===== config.mk =====
export PLATFORM = asap7
export DESIGN_NAME = subleq_sequencer
export DESIGN_NICKNAME = d
export VERILOG_FILES = /design/src/rtl/subleq_pkg.sv /design/src/rtl/subleq_sequencer_register.sv /design/src/rtl/subleq_sequencer.sv
export SDC_FILE = /design/constraint.sdc
export NUM_CORES = 1
export LEC_CHECK = 0
export BUFFER_PORTS_ARGS = -buffer_cell BUFx2_ASAP7_75t_R
export CAP_MARGIN = 20
export CORE_MARGIN = 1.2
export CORE_UTILIZATION = 50
export CORNER = BC
export DETAILED_ROUTE_END_ITERATION = 16
export GPL_TIMING_DRIVEN = 1
export PLACE_DENSITY = 0.72
export SYNTH_ARGS = -nofsm -noshare
export SYNTH_HDL_FRONTEND = slang
export SYNTH_HIERARCHICAL = 1
export SYNTH_MINIMUM_KEEP_SIZE = 0
export SYNTH_SLANG_ARGS = --single-unit

===== constraint.sdc =====
# times in ps, capacitances in fF
create_clock -name clk -period 270 [get_ports clk]
set_clock_uncertainty 5 [all_clocks]
set_input_delay 13.5 -clock clk [delete_from_list [all_inputs] [get_ports clk]]
set_output_delay 13.5 -clock clk [all_outputs]
set_load 3 [all_outputs]

===== src/rtl/subleq_pkg.sv =====
// subleq_pkg: shared state encoding and constants for the Subleq sequencer
package subleq_pkg;
    localparam int DEF_P_DATA = 8;
    localparam logic [DEF_P_DATA-1:0] DEF_HALT_ADDR = '1;
    localparam int INSTR_LEN = 3;
    typedef enum logic [2:0] {FETCH_A, FETCH_B, FETCH_C, READ_A, READ_B, EXEC, HALT} state_t;
endpackage


===== src/rtl/subleq_sequencer_register.sv =====
// subleq_sequencer_register: write-enabled register cleared by synchronous reset
module subleq_sequencer_register #(
    parameter int W = 8
) (
    input  logic         clk,
    input  logic         rst,
    input  logic         we,
    input  logic [W-1:0] d,
    output logic [W-1:0] q
);
    // hold unless written; reset clears
    always_ff @(posedge clk)
        q <= rst ? '0 : we ? d : q;
endmodule


===== src/rtl/subleq_sequencer.sv =====
// subleq_sequencer: fetch/operand/write-back sequencer for a Subleq CPU
module subleq_sequencer
    import subleq_pkg::*;
#(
    parameter int                P_DATA    = DEF_P_DATA,
    parameter logic [P_DATA-1:0] HALT_ADDR = {P_DATA{1'b1}}
) (
    input  logic              clk,
    input  logic              rst,
    input  logic              run,
    output logic [P_DATA-1:0] mem_addr,
    output logic              mem_re,
    input  logic [P_DATA-1:0] mem_rdata,
    output logic              mem_we,
    output logic [P_DATA-1:0] mem_wdata,
    output logic [P_DATA-1:0] pc,
    output logic              halted
);
    state_t state;
    logic [P_DATA-1:0] reg_a, reg_b, reg_c, op_a, res, pc_next;
    logic we_a, we_b, we_c, we_op, we_pc;

    assign res     = mem_rdata - op_a;
    assign pc_next = (res[P_DATA-1] || res == '0) ? reg_c : pc + P_DATA'(INSTR_LEN);
    assign we_a    = state == FETCH_B;
    assign we_b    = state == FETCH_C;
    assign we_c    = state == READ_A;
    assign we_op   = state == READ_B;
    assign we_pc   = state == EXEC;

    // memory strobes follow the state combinationally so rdata is consumed the cycle it arrives; rst forces them idle
    always_comb begin
        mem_re    = !rst && (state == FETCH_A ? run : state inside {FETCH_B, FETCH_C, READ_A, READ_B});
        mem_we    = !rst && state == EXEC;
        mem_wdata = mem_we ? res : '0;
        mem_addr  = rst                  ? '0 :
                    state == FETCH_B     ? pc + P_DATA'(1) :
                    state == FETCH_C     ? pc + P_DATA'(2) :
                    state == READ_A      ? reg_a :
                    state inside {READ_B, EXEC} ? reg_b :
                    state == FETCH_A     ? pc : '0;
    end

    // instruction sequencing; halting is decided from the pc about to be loaded
    always_ff @(posedge clk) begin
        if (rst) begin
            state  <= FETCH_A;
            halted <= 1'b0;
        end else begin
            case (state)
                FETCH_A: state <= run ? FETCH_B : FETCH_A;
                FETCH_B: state <= FETCH_C;
                FETCH_C: state <= READ_A;
                READ_A:  state <= READ_B;
                READ_B:  state <= EXEC;
                EXEC: begin
                    state  <= pc_next == HALT_ADDR ? HALT : FETCH_A;
                    halted <= pc_next == HALT_ADDR;
                end
                default: state <= HALT;
            endcase
        end
    end

    subleq_sequencer_register #(.W(P_DATA)) u_reg_a (.clk(clk), .rst(rst), .we(we_a),  .d(mem_rdata), .q(reg_a));
    subleq_sequencer_register #(.W(P_DATA)) u_reg_b (.clk(clk), .rst(rst), .we(we_b),  .d(mem_rdata), .q(reg_b));
    subleq_sequencer_register #(.W(P_DATA)) u_reg_c (.clk(clk), .rst(rst), .we(we_c),  .d(mem_rdata), .q(reg_c));
    subleq_sequencer_register #(.W(P_DATA)) u_op_a  (.clk(clk), .rst(rst), .we(we_op), .d(mem_rdata), .q(op_a));
    subleq_sequencer_register #(.W(P_DATA)) u_pc    (.clk(clk), .rst(rst), .we(we_pc), .d(pc_next),   .q(pc));
endmodule

==> results of run 1 <==
[cell usage in the layout (no fill, tap or decap), types with 3 or more instances in the layout]
| cell | instances |
|---|---|
| AND4x1 | 5 |
| AOI21x1 | 42 |
| OAI21x1 | 3 |
| OA211x2 | 9 |
| OR2x4 | 30 |
| BUFx6f | 3 |
| BUFx2 | 50 |
| BUFx3 | 35 |
| NOR2x1 | 8 |
| OR3x1 | 5 |
| OR2x2 | 12 |
| AND3x1 | 12 |
| AO21x2 | 3 |
| AO22x1 | 4 |
| XOR2x2 | 6 |
| INVx1 | 59 |
| XNOR2x2 | 15 |
| NAND2x1 | 51 |
| AND2x2 | 20 |
| AO221x1 | 3 |
| DFFHQNx1 | 44 |
| INVx2 | 5 |
| MAJx2 | 4 |
| OA21x2 | 18 |
| AO21x1 | 23 |
[through the flow]
| stage | setup WS (ps) | total power [mW] | TNS [ps] | cell area (um2) | std cells |
|---|---|---|---|---|---|
| finish | -13.80 | 0.6705 | -121.8 | 57.42 | 562 |
| global route | -21.11 | 0.6897 | -218.5 | 57.42 | 562 |
| CTS | -13.95 | 0.6713 | -126.7 | 57.14 | 561 |
| detailed placement | -15.02 | 0.4900 | -122.5 | 54.65 | 538 |
| global placement | -9.234 | 0.4881 | -79.89 | 54.65 | 538 |
| floorplan | -17.66 | 0.4576 | -85.92 | 49.35 | 422 |
[area by class of cell]
class                   count  area [um2]  share of cell area (%)
multi-input cells         292       31.80                   55.38
clock buffers               7       1.035                   1.803
inverters                  64       2.872                   5.003
repair buffers             83       6.780                   11.81
flip-flops and latches     44       12.83                   22.35
well taps                  72       2.100                   3.657
[logic make-up after synthesis]
kind of cell,after synthesis,share of synthesized area (%)
xor+xnor,22,7.191
flops,44,26.04
fa+ha+maj,5,1.480
simple gates,150,28.91
buf+inv,86,9.885
compound gates,115,26.49
[power by group through the flow]
stage / registers, mW / clock network (mW) / logic (mW)
2_1_floorplan: 0.281 / 0 / 0.177
3_3_place_gp: 0.283 / 0 / 0.206
3_5_place_dp: 0.283 / 0 / 0.207
4_1_cts: 0.273 / 0.185 / 0.214
5_1_grt: 0.274 / 0.192 / 0.223
6_report: 0.273 / 0.183 / 0.214
[layer usage]
metal  vias up  GRT usage (%)
M7           -              0
M6           0              0
M5           0          1.630
M4          19          1.976
M3         168          16.21
M2        1996          19.42
M1        1503              -
[worst max path at each step]
| stage | startpoint | endpoint | depth (start not counted) |
|---|---|---|---|
| 3_5_place_dp | u_op_a/q[0]$_SDFFE_PP0P_ | state[1]$_SDFF_PP0_ | 11 |
| 2_1_floorplan | u_op_a/q[0]$_SDFFE_PP0P_ | halted$_SDFFE_PP0P_ | 12 |
| 6_report | u_op_a/q[0]$_SDFFE_PP0P_ | state[2]$_SDFF_PP0_ | 11 |
| 3_3_place_gp | u_op_a/q[0]$_SDFFE_PP0P_ | u_pc/q[0]$_SDFFE_PP0P_ | 12 |
| 5_1_grt | u_op_a/q[0]$_SDFFE_PP0P_ | state[2]$_SDFF_PP0_ | 11 |
| 4_1_cts | u_op_a/q[0]$_SDFFE_PP0P_ | state[2]$_SDFF_PP0_ | 11 |
[flip-flops by register name, indices dropped and copies added, names as in the netlist]
name,count
u_pc/q,8
halted,1
u_reg_a/q,8
u_reg_b/q,8
state,3
u_reg_c/q,8
u_op_a/q,8
[critical path, delay by kind of cell, from the launching register on]
family,cells,cell delay [ps]
and+or+nand+nor,4,97
DFF,1,44
buffers and inverters,1,9
AOI/OAI and AO/OA,4,75
adders and majority gates,2,44
[repair_timing]
item | 4_1_cts | 5_1_grt
setup endpoints to repair | 14 | 14
hold buffers | 10 | 0
gates cloned | 0 | 0
endpoints found under the hold margin | 25 | 0
setup buffers | 6 | 2
pin swaps | 15 | 2
resized for setup | 4 | 4
==> metrics, run 1 <==
Max Slew Vio Count=0; Final nets=502; power per cell area=11680 nW/um2; minimum clock period after layout=283.8 ps; Worst Path Required=298 ps; Final setup viols=11; #FFs+latches synth=44; Hold WC Path Type=in2reg; I/O pin total=38; combinational fraction of design power=31.9%; leading post-synthesis cells by cell area=DFFHQNx1 26%, AOI21x1 9.9%, NAND2x1 9.1%; num rows=36; hold path endpoint=u_op_a/q[6]$_SDFFE_PP0P_; Final Hold Fails=2; Clk Latency, worst-skew pair=42 ps; NetSw=0.2055 mW; Min-Delay Path Depth=4; post-synth top area share=26.04%; initial drt markers=74; Worst Slack Setup Final=-13.80 ps; post-route M2 wirelength=411 um; slew at the pin closest to its max-slew limit=135.0 ps; post-route ant nets=0; wire length on M4=75 um; sequential share of power=40.7%; Worst Setup End Kind=flip-flop; Top Metal Used=M5; min-delay src=mem_rdata[6]; critical path's largest stage delay=44 ps; Cell Chain, Critical Path=INVx2 > AND2x4 > FAx1 > MAJx2 > OA211x2 > OR3x1 > OR4x1 > OAI21x1 > AO21x1 > AND4x1 > AO21x2; CTS clk-pin slew, worst paths=34 ps; synthesized area per cell=0.1167 um2; fill count=556; # DRC=0; M3 wire length=474 um; ys flop type=DFFHQNx1; async set-or-reset flop fraction in the synthesized netlist=0%; Num CTS Buffers=5; mapped cell area=49.27 um2; RR Endpoint=state[2]$_SDFF_PP0_; DIE WIDTH=12.33 um; clock network power share=27.3%; via count=3686; HPWL after DPL=749.8 um; Worst R2R Start=u_op_a/q[0]$_SDFFE_PP0P_; pin count of the biggest net entering global routing=41; gpl congestion=0.5683; sequential element share of the synthesized area=26.04%; First-pass DRT Iterations=2; Arr. time, crit path=311 ps; Max-cap violations=0; VDD IR max=0.003905 V; vias per inst=6.559; leading area contributor after synthesis=DFFHQNx1; Die ar.=151.9 um2; GRT Overall Usage=8.080%; CTS HTree Levels=2; Register-to-Register Setup Slack=-14 ps; vias in the first global route=3425; IO buf count=37; Register-to-Register Path Depth=11; WL/cell=1.744 um; Die Ht=12.33 um; Worst Setup Start Kind=flip-flop; status=complete, but fails checks; Slowest-stage cell, CP=DFFHQNx1; Core ar.=96.05 um2; RSZ-0062 raised after global routing=true; failing checks=negative hold slack, negative setup slack; Initial Util=51.29%; most frequent cell after synthesis=INVx1; first-pass GRT wire length=1603 um; Area Growth Syn to Fin=16.54%; Synth Instances=422; synth unique cells=36; diode count=0; final core utilization=59.78%; Worst slew margin=57.81%; final WL=980 um; critical-path maximum fanout=5; CTS tree=built; largest buffer count on any clock path=2; CTS root buffer=BUFx2; Internal Power=0.4650 mW; CP Class=reg2reg; Leak=43.70 nW; CTS Sinks=44; worst hold margin=-0.3725 ps; GRT Residual Overflow=0; ratio of cells with drive above 1 in the final layout=44.69%; fin crit share=105.1%; f_max=3524 MHz; Synthesized Nets=434; commonest cells in the netlist=62 x INVx1, 51 x NAND2x1, 44 x DFFHQNx1; switch share=30.65%; Warnings, synthesis=37
Power figures use the tool's default switching activity.
==> inputs of run 2 (changes only) <==
Settings changed: MAX_ROUTING_LAYER set to M5, SETUP_SLACK_MARGIN set to 15.0.
==> run 2 against run 1 <==
Effect of this change: the flow finishes with violations (negative setup slack); largest power group unchanged; setup slack got worse by 4.5 ps; clock power is essentially flat; utilization rose by 1.6 points.
==> metrics, run 2 (synthesis results as in run 1) <==
Worst Setup Start Kind=flip-flop (unchanged); sequential share of power=39.9% (was 40.7%); GRT Residual Overflow=0 (unchanged); Num CTS Buffers=5 (unchanged); Worst Slack Setup Final=-18.32 ps (was -13.80 ps); Internal Power=0.4726 mW (was 0.4650 mW); fill count=511 (was 556); Die ar.=151.9 um2 (unchanged); final WL=1003 um (was 980 um); Max-cap violations=0 (unchanged); post-route ant nets=0 (unchanged); Slowest-stage cell, CP=DFFHQNx1 (unchanged); critical-path maximum fanout=6 (was 5); CTS clk-pin slew, worst paths=31 ps (was 34 ps); CTS tree=built (unchanged); failing checks=negative setup slack (was negative hold slack, negative setup slack); vias in the first global route=3431 (was 3425); CTS root buffer=BUFx2 (unchanged); DIE WIDTH=12.33 um (unchanged); Initial Util=51.29% (unchanged); NetSw=0.2106 mW (was 0.2055 mW); Max Slew Vio Count=0 (unchanged); switch share=30.82% (was 30.65%); Die Ht=12.33 um (unchanged); Final setup viols=12 (was 11); I/O pin total=38 (unchanged); HPWL after DPL=751 um (was 749.8 um); largest buffer count on any clock path=2 (unchanged); power per cell area=11580 nW/um2 (was 11680 nW/um2); num rows=36 (unchanged); Clk Latency, worst-skew pair=41 ps (was 42 ps); GRT Overall Usage=10.55% (was 8.080%); status=complete, but fails checks (unchanged); slew at the pin closest to its max-slew limit=138.0 ps (was 135.0 ps); RSZ-0062 raised after global routing=true (unchanged); Final nets=508 (was 502); CTS HTree Levels=2 (unchanged); Arr. time, crit path=317 ps (was 311 ps); dpl cells=540 (was 538); WL/cell=1.766 um (was 1.744 um); Core ar.=96.05 um2 (unchanged); IO buf count=37 (unchanged); Final Hold Fails=0 (was 2); ratio of cells with drive above 1 in the final layout=46.37% (was 44.69%); critical path's largest stage delay=45 ps (was 44 ps); f_max=3468 MHz (was 3524 MHz); vias per inst=6.502 (was 6.559); minimum clock period after layout=288.3 ps (was 283.8 ps); # DRC=0 (unchanged); most common cell after layout, fill and taps aside=INVx1 (unchanged); via count=3693 (was 3686); first-pass GRT wire length=1618 um (was 1603 um); clock network power share=27.0% (was 27.3%); Hold WC Path Type=in2reg (unchanged); total power=0.6832 mW (was 0.6705 mW); initial drt markers=105 (was 74); pin count of the biggest net entering global routing=41 (unchanged); Cell Chain, Critical Path=INVx2 > AND2x4 > FAx1 > MAJx2 > OA211x2 > OR3x1 > OR4x1 > OAI21x1 > AO21x1 > AND4x1 > AO21x2 (unchanged); CTS Sinks=44 (unchanged); Worst Setup End Kind=flip-flop (unchanged); diode count=0 (unchanged); Area Growth Syn to Fin=19.71% (was 16.54%); gpl congestion=0.6247 (was 0.5683); Worst slew margin=56.89% (was 57.81%); combinational fraction of design power=33.1% (was 31.9%); First-pass DRT Iterations=3 (was 2); fin cells=568 (was 562); Leak=45.87 nW (was 43.70 nW); most frequent cells in the layout=57 x INVx1, 49 x NAND2x1, 45 x BUFx2, 44 x DFFHQNx1, 42 x AOI21x1 (was 59 x INVx1, 51 x NAND2x1, 50 x BUFx2, 44 x DFFHQNx1, 42 x AOI21x1); Worst Path Required=299 ps (was 298 ps); CP Class=reg2reg (unchanged); VDD IR max=0.003946 V (was 0.003905 V); fin crit share=106.8% (was 105.1%)
-- run 2: cell count changes in the layout (fill, tap and decap cells not counted), sizes merged --
cell and change:
NOR2 +1, BUF +5
-- run 2: timing repair --
action,4_1_cts,5_1_grt
setup buffers,7,4
hold buffers,9,0
hold endpoints to repair,23,0
setup endpoints to repair,19,22
pin swaps,15,11
gates resized for setup,17,17
cloned,0,1
-- run 2: area by class of cell --
type,count,area (um2),area share (%)
clock buffer,7,1.035,1.755
multi-input combinational,293,32.08,54.39
sequential,44,12.83,21.76
timing repair buffer,88,8.019,13.60
tap,72,2.100,3.560
inverter,64,2.916,4.944
-- run 2: worst max-delay path: cells and delay by family, from the launching register on --
family | cells | cell delay, ps
AND/OR/NAND/NOR | 4 | 97
AO/OA/AOI/OAI | 4 | 76
flip-flops | 1 | 45
adder cells (fa/ha/maj) | 2 | 45
buffers and inverters | 1 | 10
-- run 2: routing by layer --
metal  part of all wire (%)  wire [um]  track usage [%]  vias up
M2                       42        419            19.72     1980
M7                        0          0                -        -
M6                        0          0                -        0
M4                      7.2         72            1.449       24
M3                       49        491            16.41      173
M1                        -          -                -     1516
M5                      2.0         20            1.657        0
-- run 2: worst paths after layout --
check,to,start,cells past startpoint,slack (ps)
worst max-delay path,state[1]$_SDFF_PP0_,u_op_a/q[0]$_SDFFE_PP0P_,11,-18
worst max register to register,state[1]$_SDFF_PP0_,u_op_a/q[0]$_SDFFE_PP0P_,11,-18
worst min register to register,u_reg_c/q[4]$_SDFFE_PP0P_,u_reg_c/q[4]$_SDFFE_PP0P_,2,43
worst min-delay path,u_reg_c/q[6]$_SDFFE_PP0P_,mem_rdata[6],4,1
-- run 2: metrics by stage --
step / hold slack, ps / instance area [um2] / util (%) / setup WS, ps / setup TNS [ps]
final: 1.325 / 58.98 / 61.40 / -18.32 / -171.5
after global routing: 1.820 / 58.98 / 61.40 / -26.40 / -265.4
after CTS: 1.057 / 57.88 / 60.26 / -14.39 / -128.2
after detailed placement: 31.92 / 54.82 / 57.07 / -15.33 / -120.2
after global placement: 31.58 / 54.82 / 57.07 / -12.59 / -94.81
after floorplan: 11.55 / 49.35 / - / -17.66 / -85.92
-- run 2: power by group through the flow --
stage | combinational, mW | clock (mW) | sequential [mW]
after floorplan | 0.177 | 0 | 0.281
after global placement | 0.208 | 0 | 0.283
after detailed placement | 0.210 | 0 | 0.283
after CTS | 0.220 | 0.184 | 0.273
after global routing | 0.235 | 0.191 | 0.274
final | 0.226 | 0.185 | 0.273
